File: src/rtl/ysyx_25030093_wbu_if.sv
// Writeback-unit bus: upstream result handshake, register-file write port
// and the retire handshake towards the IFU.
interface ysyx_25030093_wbu_if #(
   parameter int ADDR_WIDTH = 5,
   parameter int DATA_WIDTH = 32
);
   logic                  in_valid;
   logic                  in_ready;
   logic [ADDR_WIDTH-1:0] in_rd;
   logic                  in_rd_wen;
   logic [1:0]            in_sel;
   logic [DATA_WIDTH-1:0] in_alu_res;
   logic [DATA_WIDTH-1:0] in_load_raw;
   logic [DATA_WIDTH-1:0] in_csr_rdata;
   logic [2:0]            in_load_op;
   logic [1:0]            in_addr_lo;
   logic [DATA_WIDTH-1:0] in_pc;
   logic [DATA_WIDTH-1:0] in_next_pc;
   logic                  rf_wen;
   logic [ADDR_WIDTH-1:0] rf_waddr;
   logic [DATA_WIDTH-1:0] rf_wdata;
   logic                  commit_valid;
   logic                  commit_ready;
   logic [DATA_WIDTH-1:0] commit_pc;
   logic [DATA_WIDTH-1:0] commit_next_pc;
   logic [63:0]           retire_cnt;

   modport master (
      output in_valid, in_rd, in_rd_wen, in_sel, in_alu_res, in_load_raw,
             in_csr_rdata, in_load_op, in_addr_lo, in_pc, in_next_pc, commit_ready,
      input  in_ready, rf_wen, rf_waddr, rf_wdata, commit_valid, commit_pc,
             commit_next_pc, retire_cnt
   );

   modport slave (
      input  in_valid, in_rd, in_rd_wen, in_sel, in_alu_res, in_load_raw,
             in_csr_rdata, in_load_op, in_addr_lo, in_pc, in_next_pc, commit_ready,
      output in_ready, rf_wen, rf_waddr, rf_wdata, commit_valid, commit_pc,
             commit_next_pc, retire_cnt
   );
endinterface

File: src/rtl/ysyx_25030093_wbu.sv
// Writeback unit: latches one result, writes the register file for one cycle,
// then holds the retire handshake until the IFU takes it.
module ysyx_25030093_wbu #(
   parameter int ADDR_WIDTH = 5,
   parameter int DATA_WIDTH = 32
) (
   input logic                clk,
   input logic                rst,
   ysyx_25030093_wbu_if.slave bus
);
   typedef enum logic [1:0] {
      IDLE        = 2'd0,
      WRITE       = 2'd1,
      WAIT_COMMIT = 2'd2
   } state_t;

   state_t                state_reg, state_next;
   logic [ADDR_WIDTH-1:0] rd_reg;
   logic                  rd_wen_reg;
   logic [1:0]            sel_reg;
   logic [DATA_WIDTH-1:0] alu_reg, load_raw_reg, csr_reg, pc_reg, next_pc_reg;
   logic [2:0]            load_op_reg;
   logic [1:0]            addr_lo_reg;
   logic [63:0]           retire_cnt_reg;

   logic                  in_ready, rf_wen, commit_valid, accept, commit_fire;
   logic [7:0]            load_byte;
   logic [15:0]           load_half;
   logic [DATA_WIDTH-1:0] load_data, wdata;

   always_comb begin
      state_next   = state_reg;
      in_ready     = 1'b0;
      rf_wen       = 1'b0;
      commit_valid = 1'b0;
      case (state_reg)
         IDLE: begin
            in_ready = 1'b1;
            if (bus.in_valid) state_next = WRITE;
         end
         WRITE: begin
            // x0 is hard-wired; the instruction still retires.
            rf_wen       = rd_wen_reg & (rd_reg != '0);
            commit_valid = 1'b1;
            state_next   = bus.commit_ready ? IDLE : WAIT_COMMIT;
         end
         WAIT_COMMIT: begin
            commit_valid = 1'b1;
            if (bus.commit_ready) state_next = IDLE;
         end
         default: state_next = IDLE;
      endcase
   end

   assign accept      = bus.in_valid & in_ready;
   assign commit_fire = commit_valid & bus.commit_ready;

   always_ff @(posedge clk) begin
      if (rst) begin
         state_reg      <= IDLE;
         rd_reg         <= '0;
         rd_wen_reg     <= 1'b0;
         sel_reg        <= 2'b00;
         alu_reg        <= '0;
         load_raw_reg   <= '0;
         csr_reg        <= '0;
         pc_reg         <= '0;
         next_pc_reg    <= '0;
         load_op_reg    <= 3'b000;
         addr_lo_reg    <= 2'b00;
         retire_cnt_reg <= 64'd0;
      end else begin
         state_reg <= state_next;
         if (accept) begin
            rd_reg       <= bus.in_rd;
            rd_wen_reg   <= bus.in_rd_wen;
            sel_reg      <= bus.in_sel;
            alu_reg      <= bus.in_alu_res;
            load_raw_reg <= bus.in_load_raw;
            csr_reg      <= bus.in_csr_rdata;
            pc_reg       <= bus.in_pc;
            next_pc_reg  <= bus.in_next_pc;
            load_op_reg  <= bus.in_load_op;
            addr_lo_reg  <= bus.in_addr_lo;
         end
         if (commit_fire) retire_cnt_reg <= retire_cnt_reg + 64'd1;
      end
   end

   // Alignment is not checked: halves ignore addr_lo[0], words ignore addr_lo.
   always_comb begin
      load_byte = load_raw_reg[7:0];
      case (addr_lo_reg)
         2'd0: load_byte = load_raw_reg[7:0];
         2'd1: load_byte = load_raw_reg[15:8];
         2'd2: load_byte = load_raw_reg[23:16];
         2'd3: load_byte = load_raw_reg[31:24];
         default: load_byte = load_raw_reg[7:0];
      endcase
      load_half = addr_lo_reg[1] ? load_raw_reg[31:16] : load_raw_reg[15:0];
      case (load_op_reg)
         3'b000:  load_data = {{(DATA_WIDTH-8){load_byte[7]}}, load_byte};
         3'b100:  load_data = {{(DATA_WIDTH-8){1'b0}}, load_byte};
         3'b001:  load_data = {{(DATA_WIDTH-16){load_half[15]}}, load_half};
         3'b101:  load_data = {{(DATA_WIDTH-16){1'b0}}, load_half};
         default: load_data = load_raw_reg;
      endcase
   end

   always_comb begin
      wdata = alu_reg;
      case (sel_reg)
         2'b00: wdata = alu_reg;
         2'b01: wdata = load_data;
         2'b10: wdata = pc_reg + DATA_WIDTH'(4);
         2'b11: wdata = csr_reg;
         default: wdata = alu_reg;
      endcase
   end

   assign bus.in_ready       = in_ready;
   assign bus.rf_wen         = rf_wen;
   assign bus.rf_waddr       = rd_reg;
   assign bus.rf_wdata       = wdata;
   assign bus.commit_valid   = commit_valid;
   assign bus.commit_pc      = pc_reg;
   assign bus.commit_next_pc = next_pc_reg;
   assign bus.retire_cnt     = retire_cnt_reg;
endmodule

File: src/flat_wrapper.sv
// flat-port wrapper written by rule: the top's interface ports become plain ports
module ysyx_25030093_wbu_flat 
#(
   parameter int ADDR_WIDTH = 5,
   parameter int DATA_WIDTH = 32
)
  (clk, rst, bus_in_valid, bus_in_rd, bus_in_rd_wen, bus_in_sel, bus_in_alu_res, bus_in_load_raw, bus_in_csr_rdata, bus_in_load_op, bus_in_addr_lo, bus_in_pc, bus_in_next_pc, bus_commit_ready, bus_in_ready, bus_rf_wen, bus_rf_waddr, bus_rf_wdata, bus_commit_valid, bus_commit_pc, bus_commit_next_pc, bus_retire_cnt);
  ysyx_25030093_wbu_if #(.ADDR_WIDTH(ADDR_WIDTH), .DATA_WIDTH(DATA_WIDTH)) bus_i ();
  input logic clk;
  input logic rst;
  input wire logic [$bits(bus_i.in_valid)-1:0] bus_in_valid;
  input wire logic [$bits(bus_i.in_rd)-1:0] bus_in_rd;
  input wire logic [$bits(bus_i.in_rd_wen)-1:0] bus_in_rd_wen;
  input wire logic [$bits(bus_i.in_sel)-1:0] bus_in_sel;
  input wire logic [$bits(bus_i.in_alu_res)-1:0] bus_in_alu_res;
  input wire logic [$bits(bus_i.in_load_raw)-1:0] bus_in_load_raw;
  input wire logic [$bits(bus_i.in_csr_rdata)-1:0] bus_in_csr_rdata;
  input wire logic [$bits(bus_i.in_load_op)-1:0] bus_in_load_op;
  input wire logic [$bits(bus_i.in_addr_lo)-1:0] bus_in_addr_lo;
  input wire logic [$bits(bus_i.in_pc)-1:0] bus_in_pc;
  input wire logic [$bits(bus_i.in_next_pc)-1:0] bus_in_next_pc;
  input wire logic [$bits(bus_i.commit_ready)-1:0] bus_commit_ready;
  output wire logic [$bits(bus_i.in_ready)-1:0] bus_in_ready;
  output wire logic [$bits(bus_i.rf_wen)-1:0] bus_rf_wen;
  output wire logic [$bits(bus_i.rf_waddr)-1:0] bus_rf_waddr;
  output wire logic [$bits(bus_i.rf_wdata)-1:0] bus_rf_wdata;
  output wire logic [$bits(bus_i.commit_valid)-1:0] bus_commit_valid;
  output wire logic [$bits(bus_i.commit_pc)-1:0] bus_commit_pc;
  output wire logic [$bits(bus_i.commit_next_pc)-1:0] bus_commit_next_pc;
  output wire logic [$bits(bus_i.retire_cnt)-1:0] bus_retire_cnt;
  assign bus_i.in_valid = bus_in_valid;
  assign bus_i.in_rd = bus_in_rd;
  assign bus_i.in_rd_wen = bus_in_rd_wen;
  assign bus_i.in_sel = bus_in_sel;
  assign bus_i.in_alu_res = bus_in_alu_res;
  assign bus_i.in_load_raw = bus_in_load_raw;
  assign bus_i.in_csr_rdata = bus_in_csr_rdata;
  assign bus_i.in_load_op = bus_in_load_op;
  assign bus_i.in_addr_lo = bus_in_addr_lo;
  assign bus_i.in_pc = bus_in_pc;
  assign bus_i.in_next_pc = bus_in_next_pc;
  assign bus_i.commit_ready = bus_commit_ready;
  assign bus_in_ready = bus_i.in_ready;
  assign bus_rf_wen = bus_i.rf_wen;
  assign bus_rf_waddr = bus_i.rf_waddr;
  assign bus_rf_wdata = bus_i.rf_wdata;
  assign bus_commit_valid = bus_i.commit_valid;
  assign bus_commit_pc = bus_i.commit_pc;
  assign bus_commit_next_pc = bus_i.commit_next_pc;
  assign bus_retire_cnt = bus_i.retire_cnt;
  ysyx_25030093_wbu #(.ADDR_WIDTH(ADDR_WIDTH), .DATA_WIDTH(DATA_WIDTH)) u_core (.clk(clk), .rst(rst), .bus(bus_i));
endmodule
File: config.mk
export PLATFORM = asap7
export DESIGN_NAME = ysyx_25030093_wbu_flat
export DESIGN_NICKNAME = d
export VERILOG_FILES = /design/src/rtl/ysyx_25030093_wbu_if.sv /design/src/rtl/ysyx_25030093_wbu.sv /design/src/flat_wrapper.sv
export SDC_FILE = /design/constraint.sdc
export NUM_CORES = 1
export LEC_CHECK = 0
export ABC_AREA = 1
export BUFFER_PORTS_ARGS = -buffer_cell BUFx2_ASAP7_75t_R
export CORE_ASPECT_RATIO = 1.5
export CORE_MARGIN = 1.2
export CORE_UTILIZATION = 60
export CORNER = WC
export CTS_CLUSTER_DIAMETER = 15
export DETAILED_ROUTE_END_ITERATION = 12
export PLACE_DENSITY_LB_ADDON = 0.2
export SYNTH_ARGS = -nofsm -noshare
export SYNTH_HDL_FRONTEND = slang
export SYNTH_SLANG_ARGS = --single-unit
export TNS_END_PERCENT = 1
File: constraint.sdc
# times in ps, capacitances in fF
create_clock -name clk -period 1435 [get_ports clk]
set_input_delay 358.75 -clock clk [delete_from_list [all_inputs] [get_ports clk]]
set_output_delay 358.75 -clock clk [all_outputs]
set_load 3 [all_outputs]
==> results.cfg, run 1 <==
[floorplanning]
die_w_um = 17.27
die_y_um = 24.70
coreArea_um2 = 327.6
rows = 82
ios = 345
start_util_pct = 60.74
die-area_um2 = 426.6

[detailed_routing]
ant_nets = 0
post_drt_wl_per_cell_um = 2.561
num_vias = 15530
drt_iter0_drc = 323
dr.pass1.iters = 5
drc = 0
viasPerCell = 7.370
drt_wl_total_um = 5396

[sta]
fin_skew_ps = 10.06
fin_crit_sh_pct = 82.64
setup_viol = 0
finalSetupTns_ps = 0
rsz0062_at_grt = no
slew_headroom_pct = 13.35
drv_slew = 0
worst_slew_pin_slew_ps = 277.3
min_period_ps = 1186
max_freq_mhz = 843.2
hold_viol = 0

[clock_tree]
cts_hold_buf = 0
cts_made_buffers = 15
cts_resized = 0
cts_tree = built
insertion_delay_ps = 118
clock_sinks = 239
h-tree-depth = 1
cts_setup_buffers = 0
clk_pin_slew_worst_paths_ps = 23
cts-root-buf = BUFx8
cts_max_path_buffers = 3

[placed_design]
gp_congestion = 0.6499
portBuffers = 344
detailed_place_hpwl_um = 4279

[yosys]
synth_area_leader_cell = DFFHQNx1
synth_top_area_share_pct = 35.03
ys_types = 38
seq_area_frac_synth_pct = 35.03
synth_fp_nets = 1825
yosys_warnings = 1
synthCells = 1648
synthTopCellsByArea = DFFHQNx1, OA21x2, NOR2x1
yosys_register_bits = 239
syn_area_per_cell_um2 = 0.1207
syn-cell-area_um2 = 199.0

[grt]
grt_pass1_vias = 14550
overflow = 0
grt_max_degree = 117
grt_pass1_wl_um = 7977
grt_usage_pct = 14.69

[finish]
multi_input_area_um2 = 111.1
area_delta_synth_final_pct = 15.39
regArea_um2 = 69.69
n_fill_cell = 1846
finalCoreUtilization_pct = 70.08
drive_gt1_share_pct = 43.44
n_antenna_cell = 0
nNetsFinal = 2112
largest_register_ffs = 64

[setup_path]
critPathMaxFanout = 22
critical-path-max-stage-delay_ps = 165
crit_buf_inv = 3
cp_data_required_time_ps = 1076
endpoint_kind = output port
path_class = reg2out
crit_chain = INVx1 -> BUFx2 -> NOR2x1 -> NAND3x1 -> NAND2x1 -> OAI21x1 -> NAND3x1 -> BUFx2
cp_top_family = simple AND/OR/NAND/NOR gates
cp.arrival_ps = 827
cp-start-kind = flip-flop
cpMaxStageDelayCell = DFFHQNx1

[hold_path]
hp-class = reg2reg

[run]
maxCapViolCount = 0

[outcome]
status = complete, no violations

[power]
max-vdd-ir-drop_mv = 1.317
power_leakage_uw = 2.831
power_density_mw_per_mm2 = 1672
## cells in the mapped netlist
library cell and count:
NAND3x2 1, BUFx2 81, INVx2 9, OR4x1 2
NOR3x1 7, AND3x1 54, OR2x2 1, NAND2x2 10
NOR2x1 137, AND4x1 13, NOR3x2 1, BUFx6f 1
OA211x2 2, OAI22x1 4, OA22x2 2, AO221x1 6
NAND2x1 115, AOI221x1 5, INVx1 258, AOI211x1 3
XOR2x2 7, AO21x1 32, AOI22x1 14, AOI21x1 73
BUFx3 4, AO22x1 28, AO31x2 1, AND2x4 2
AND3x4 2, NOR2x2 8, OR5x1 1, AND3x2 1
DFFHQNx1 239, AND2x2 56, OAI21x1 55, OR3x1 16
NAND3x1 39, OA21x2 358
## final timing paths
path	from	end	slack, ps	cells past startpoint
min	u_core.bus.retire_cnt[20]	u_core.bus.retire_cnt[20]	94	1
max	u_core.load_op_reg[1]	bus_rf_wdata[16]	249	8
max reg2reg	u_core.state_reg[1]	u_core.bus.commit_pc[25]	801	5
min reg2reg	u_core.bus.retire_cnt[20]	u_core.bus.retire_cnt[20]	94	1
## where the power goes
| part | internal (uW) | switching [uW] | total (uW) |
|---|---|---|---|
| Sequential | 168 | 6.45 | 175 |
| Clock | 65.9 | 54.8 | 121 |
| Combinational | 40.6 | 45.1 | 87.8 |
| Total | 275 | 106 | 384 |
## through the flow
stage / setup slack (ps) / hold WS, ps / area (um2) / instances / power (uW)
2_1_floorplan: 659.6 / 89.37 / 199.0 / 1648 / 244.9
3_3_place_gp: 393.6 / 93.57 / 223.6 / 2082 / 266.3
3_5_place_dp: 386.0 / 94.30 / 223.6 / 2082 / 267.1
4_1_cts: 259.1 / 94.33 / 229.6 / 2107 / 384.1
5_1_grt: 227.9 / 98.78 / 229.6 / 2107 / 392.1
6_report: 249.1 / 93.84 / 229.6 / 2107 / 383.8
## per-layer routing
layer / wire [um] / global-route usage, % / up-vias
M1: - / - / 5982
M2: 1648 / 28.14 / 8267
M3: 2752 / 32.16 / 1022
M4: 593 / 4.392 / 255
M5: 401 / 6.664 / 2
M6: 0 / 0 / 0
M7: 0 / 0 / -
## cell type report
| class | instances | share of cell area, % |
|---|---|---|
| multi-input combinational | 1056 | 48.37 |
| sequential | 239 | 30.36 |
| timing repair buffer | 356 | 11.41 |
| inverter | 267 | 5.182 |
| clock buffer | 23 | 2.509 |
| tap | 164 | 2.083 |
| clock inverter | 2 | 0.08891 |
## cell families (layout without fill, tap and decap cells)
logic type      count (synthesis)  in the layout  share of synthesized area [%]
compound gates                583            583                          32.04
simple gates                  466            466                          23.22
buf+inv                       353            648                          9.153
flops                         239            239                          35.03
xor+xnor                        7              7                         0.5643
## layout by cell type (no fill, tap or decap), types with 7 or more instances in the layout
cell,synthesis,layout
NAND2x2,10,10
AND4x1,13,13
AO21x1,32,32
NOR2x1,137,137
NAND2x1,115,115
XOR2x2,7,7
BUFx2,81,353
AND3x1,54,54
NOR3x1,7,7
NAND3x1,39,39
AOI22x1,14,14
OA21x2,358,358
OR3x1,16,16
INVx2,9,9
DFFHQNx1,239,239
INVx1,258,256
AND2x2,56,56
BUFx16f,0,12
AO22x1,28,28
NOR2x2,8,8
OAI21x1,55,55
AOI21x1,73,73
No activity file was read; power rests on OpenSTA's default activity.
==> run 2: changes to the inputs <==
CORE_UTILIZATION = 56   (was 60)
clock period = 1152 ps   (was 1435 ps; I/O delays follow)
==> run 2 against run 1 <==
Effect of this change:
- combinational power grew 24%
- cell count grew 0.24%
- routed wire length grew 2.1%
- utilization shrank 3.8 points
- global-route usage shrank 0.54 points
- clock skew grew 1.2 ps
- critical endpoint is now bus_rf_wdata[19]
- worst hold slack gained 0.33 ps
- die area grew 6.3%
- setup slack lost 120 ps
- final area grew 0.40%
- sequential power grew 25%
- largest power group unchanged
==> results.cfg, run 2 (synthesized netlist as in run 1, its figures left out) <==
[clock_tree]
cts-root-buf = BUFx8
insertion_delay_ps = 123
clock_sinks = 239
cts_max_path_buffers = 3
cts_hold_buf = 0
cts_setup_buffers = 0
h-tree-depth = 1
cts_tree = built
cts_made_buffers = 15
cts_resized = 0
clk_pin_slew_worst_paths_ps = 23

[placed_design]
portBuffers = 344
placed_cells = 2087
detailed_place_hpwl_um = 4365
gp_congestion = 0.6502
detailed_place.area_um2 = 223.9

[hold_path]
holdCritStartpoint = u_core.bus.retire_cnt[20]
hold-path-cell-count = 1
hp-class = reg2reg
min_to = u_core.bus.retire_cnt[20]

[sta]
fin_skew_ps = 11.28
worst_slew_pin_slew_ps = 298.4
setup_viol = 0
rsz0062_at_grt = no
fin_hold_ws_ps = 94.17
hold_viol = 0
fin_crit_sh_pct = 89.18
min_period_ps = 1027
drv_slew = 0
slew_headroom_pct = 6.736
max_freq_mhz = 973.4
finalSetupTns_ps = 0

[finish]
fin_cells = 2112
largest_register_ffs = 64
drive_gt1_share_pct = 43.47
area_delta_synth_final_pct = 15.85
final_common_cell = OA21x2
n_fill_cell = 1931
nNetsFinal = 2113
fin_area_um2 = 230.5
layout_common_cells = OA21x2, BUFx2, INVx1
n_antenna_cell = 0

[floorplanning]
die_y_um = 25.49
coreArea_um2 = 347.8
start_util_pct = 57.20
die_w_um = 17.79
die-area_um2 = 453.4
ios = 345
rows = 84

[detailed_routing]
num_vias = 15630
drt_wl_total_um = 5510
m2_length_um = 1726
viasPerCell = 7.399
wl_m3_um = 2755
drt_iter0_drc = 340
ant_nets = 0
post_drt_wl_per_cell_um = 2.609
dr.pass1.iters = 4
routed-wl-m4_um = 597
drc = 0

[grt]
globalRoutem3Util_pct = 30.33
grtUsagem2_pct = 27.69
use_m4_pct = 4.098
grt_pass1_vias = 14410
grt_pass1_wl_um = 8111
grt-busiest-layer = M3
grt_max_degree = 106
overflow = 0
grt_usage_pct = 14.15

[setup_path]
path_class = reg2out
cpMaxStageDelayCell = DFFHQNx1
cp-start-kind = flip-flop
rrSetupSlack_ps = 599
rr_startpoint = u_core.state_reg[1]
worst_r2r_path_depth = 5
endpoint_kind = output port
cp.arrival_ps = 739
cp_data_required_time_ps = 864
critical-path-max-stage-delay_ps = 170
crit_chain = NOR2x1 -> AO21x1 -> AOI22x1 -> NOR2x2 -> INVx2 -> NAND2x1 -> OAI21x1 -> NAND3x1 -> BUFx2
critPathMaxFanout = 21
r2r_end = u_core.alu_reg[11]

[power]
power_density_mw_per_mm2 = 2094
power_leakage_uw = 2.840
max-vdd-ir-drop_mv = 1.451

[run]
maxCapViolCount = 0

[outcome]
status = complete, no violations
run 2: final cells by class:
type,instances,area (um2),share of cell area [%]
Inverter,267,11.90,5.162
Sequential cell,239,69.69,30.24
Clock inverter,6,1.035,0.4491
Tap cell,168,4.899,2.125
Timing Repair Buffer,357,26.35,11.43
Multi-Input combinational cell,1056,111.1,48.18
Clock buffer,19,5.570,2.416
run 2: through the flow:
step                util [%]  worst slack, ps  total power [uW]
floorplan                  -            447.3             304.4
finish                 66.27            124.7             482.7
CTS                    66.27            131.0             483.3
global route           66.27            97.38             494.6
detailed placement     64.37            264.7             332.1
global placement       64.37            282.3             331.3
run 2: critical path: cells and delay by family (launching register included):
kind,cells,cell delay (ps)
AND/OR/NAND/NOR,4,184
flip-flops,1,170
AO/OA/AOI/OAI,3,142
buffers and inverters,2,112
run 2: worst max path at each step:
| stage | depth (start not counted) | slack [ps] | endpoint | start |
|---|---|---|---|---|
| 2_1_floorplan | 11 | 447 | bus_rf_wdata[21] | u_core.load_op_reg[0] |
| 3_3_place_gp | 9 | 282 | bus_rf_wdata[19] | u_core.load_op_reg[1] |
| 3_5_place_dp | 9 | 265 | bus_rf_wdata[19] | u_core.addr_lo_reg[1] |
| 4_1_cts | 9 | 131 | bus_rf_wdata[19] | u_core.addr_lo_reg[1] |
| 5_1_grt | 9 | 97 | bus_rf_wdata[19] | u_core.addr_lo_reg[1] |
| 6_report | 9 | 125 | bus_rf_wdata[19] | u_core.addr_lo_reg[1] |
run 2: per-layer routing:
| metal | vias to the layer above | part of all wire (%) |
|---|---|---|
| M1 | 5984 | - |
| M2 | 8363 | 31 |
| M3 | 1032 | 50 |
| M4 | 245 | 11 |
| M5 | 2 | 7.8 |
| M6 | 0 | 0 |
| M7 | - | 0 |
run 2: power breakdown:
group          switching, uW  internal [uW]
Clock                   72.3           83.3
Sequential              8.08            209
Combinational           56.5           50.3
Total                    137            343
==> run 3: changes to the inputs <==
CTS_CLUSTER_SIZE = 30   (was not set)
PLACE_DENSITY_LB_ADDON = 0.08   (was 0.2)
==> run 3 against run 2 <==
Effect of this change:
- sequential share of layout area rose by 0.47 points
- clock skew fell by 2.0 ps
- non-clock buffer count did not move
- utilization fell by 1.0 points
- clock-buffer cell count fell by 7
- final area fell by 1.5%
- routed wire length fell by 0.20%
- sequential power barely moved
- worst hold slack improved by 1.6 ps
- critical path type unchanged
- largest power group unchanged
==> results.cfg, run 3 (synthesized netlist as in run 1, its figures left out) <==
[clock_tree]
insertion_delay_ps = 113
cts-root-buf = BUFx8
clock_sinks = 239
cts_max_path_buffers = 3
h-tree-depth = 1
cts_tree = built
clk_pin_slew_worst_paths_ps = 29
cts_hold_buf = 0
cts_setup_buffers = 0
cts_made_buffers = 11
cts_resized = 0

[floorplanning]
rows = 84
coreArea_um2 = 347.8
ios = 345
die_w_um = 17.79
start_util_pct = 57.20
die_y_um = 25.49
die-area_um2 = 453.4

[sta]
min_period_ps = 1016
rsz0062_at_grt = no
slew_headroom_pct = 12.21
worst_slack_ps = 136.4
setup_viol = 0
fin_skew_ps = 9.236
hold_viol = 0
drv_slew = 0
finalSetupTns_ps = 0
worst_slew_pin_slew_ps = 280.9
fin_crit_sh_pct = 88.16
max_freq_mhz = 984.7

[placed_design]
detailed_place_hpwl_um = 4353
placed_cells = 2087
gp_congestion = 0.6352
detailed_place.area_um2 = 223.8
portBuffers = 344
dp_slack_ps = 270.0

[detailed_routing]
routed-wl-m4_um = 605
viasPerCell = 7.392
drt_wl_total_um = 5499
drt_iter0_drc = 305
dr.pass1.iters = 4
wl_m3_um = 2776
post_drt_wl_per_cell_um = 2.620
m2_length_um = 1742
drc = 0
num_vias = 15520
ant_nets = 0

[setup_path]
path_class = reg2out
cp_data_required_time_ps = 864
cp.arrival_ps = 728
cpMaxStageDelayCell = DFFHQNx1
worst_path_most_repeated_cell = BUFx2
cp-start-kind = flip-flop
endpoint_kind = output port
crit_chain = INVx1 -> BUFx2 -> NOR2x1 -> AO22x1 -> AND2x2 -> OA21x2 -> OR3x1 -> BUFx2
critPathMaxFanout = 21
critical-path-max-stage-delay_ps = 167
rrSetupSlack_ps = 543

[grt]
overflow = 0
grt_max_degree = 106
grt_pass1_wl_um = 8091
grt_pass1_vias = 14370
grt_usage_pct = 14.12

[finish]
multi_input_area_um2 = 111.1
fin_cells = 2099
n_antenna_cell = 0
layout_common_cells = OA21x2, BUFx2, INVx1
fin_area_um2 = 227.0
area_delta_synth_final_pct = 14.08
final_common_cell = OA21x2
n_fill_cell = 2048
drive_gt1_share_pct = 43.09
regArea_um2 = 69.69
largest_register_ffs = 64
nNetsFinal = 2109
finalCoreUtilization_pct = 65.25

[run]
maxCapViolCount = 0

[power]
max-vdd-ir-drop_mv = 1.980
power_density_mw_per_mm2 = 1904
power_leakage_uw = 2.773

[hold_path]
hp-class = reg2reg

[outcome]
status = complete, no violations
## run 3: metrics by stage
step	hold WS (ps)	total power, uW
after CTS	95.95	433.0
after global routing	100.6	442.2
after global placement	92.71	331.4
after detailed placement	95.84	332.1
after floorplan	89.37	304.4
final	95.78	432.1
## run 3: layer usage
metal  up-vias  GRT usage (%)  share of wire [%]
M4         249          4.565                 11
M3         997          30.95                 50
M2        8303          27.28                 32
M5           0          5.766                6.8
M1        5967              -                  -
M6           0              0                  0
M7           -              0                  0
## run 3: area by class of cell
type,count,share of cell area (%)
Timing Repair Buffer,357,11.57
Clock buffer,12,1.394
Sequential cell,239,30.71
Multi-Input combinational cell,1056,48.93
Inverter,267,5.242
Tap cell,168,2.158
## run 3: final timing paths
path	cells past startpoint	from	endpoint
worst max-delay path	8	u_core.load_op_reg[1]	bus_rf_wdata[5]
worst min-delay path	1	u_core.bus.retire_cnt[20]	u_core.bus.retire_cnt[20]
worst max register to register	5	u_core.state_reg[1]	u_core.bus.commit_next_pc[3]
worst min register to register	1	u_core.bus.retire_cnt[20]	u_core.bus.retire_cnt[20]
## run 3: report_power, final
part           switching, uW  total [uW]  leakage (uW)  internal, uW
logic                   56.2         109          2.05          50.3
registers               8.14         217         0.654           209
clock network           60.7         106        0.0674          45.4
total                    125         432          2.77           304
## run 3: worst max-delay path, delay by kind of cell, from the launching register on
family	cells	cell delay, ps
buffers and inverters	3	196
DFF	1	167
and+or+nand+nor	3	153
AOI/OAI and AO/OA	2	97
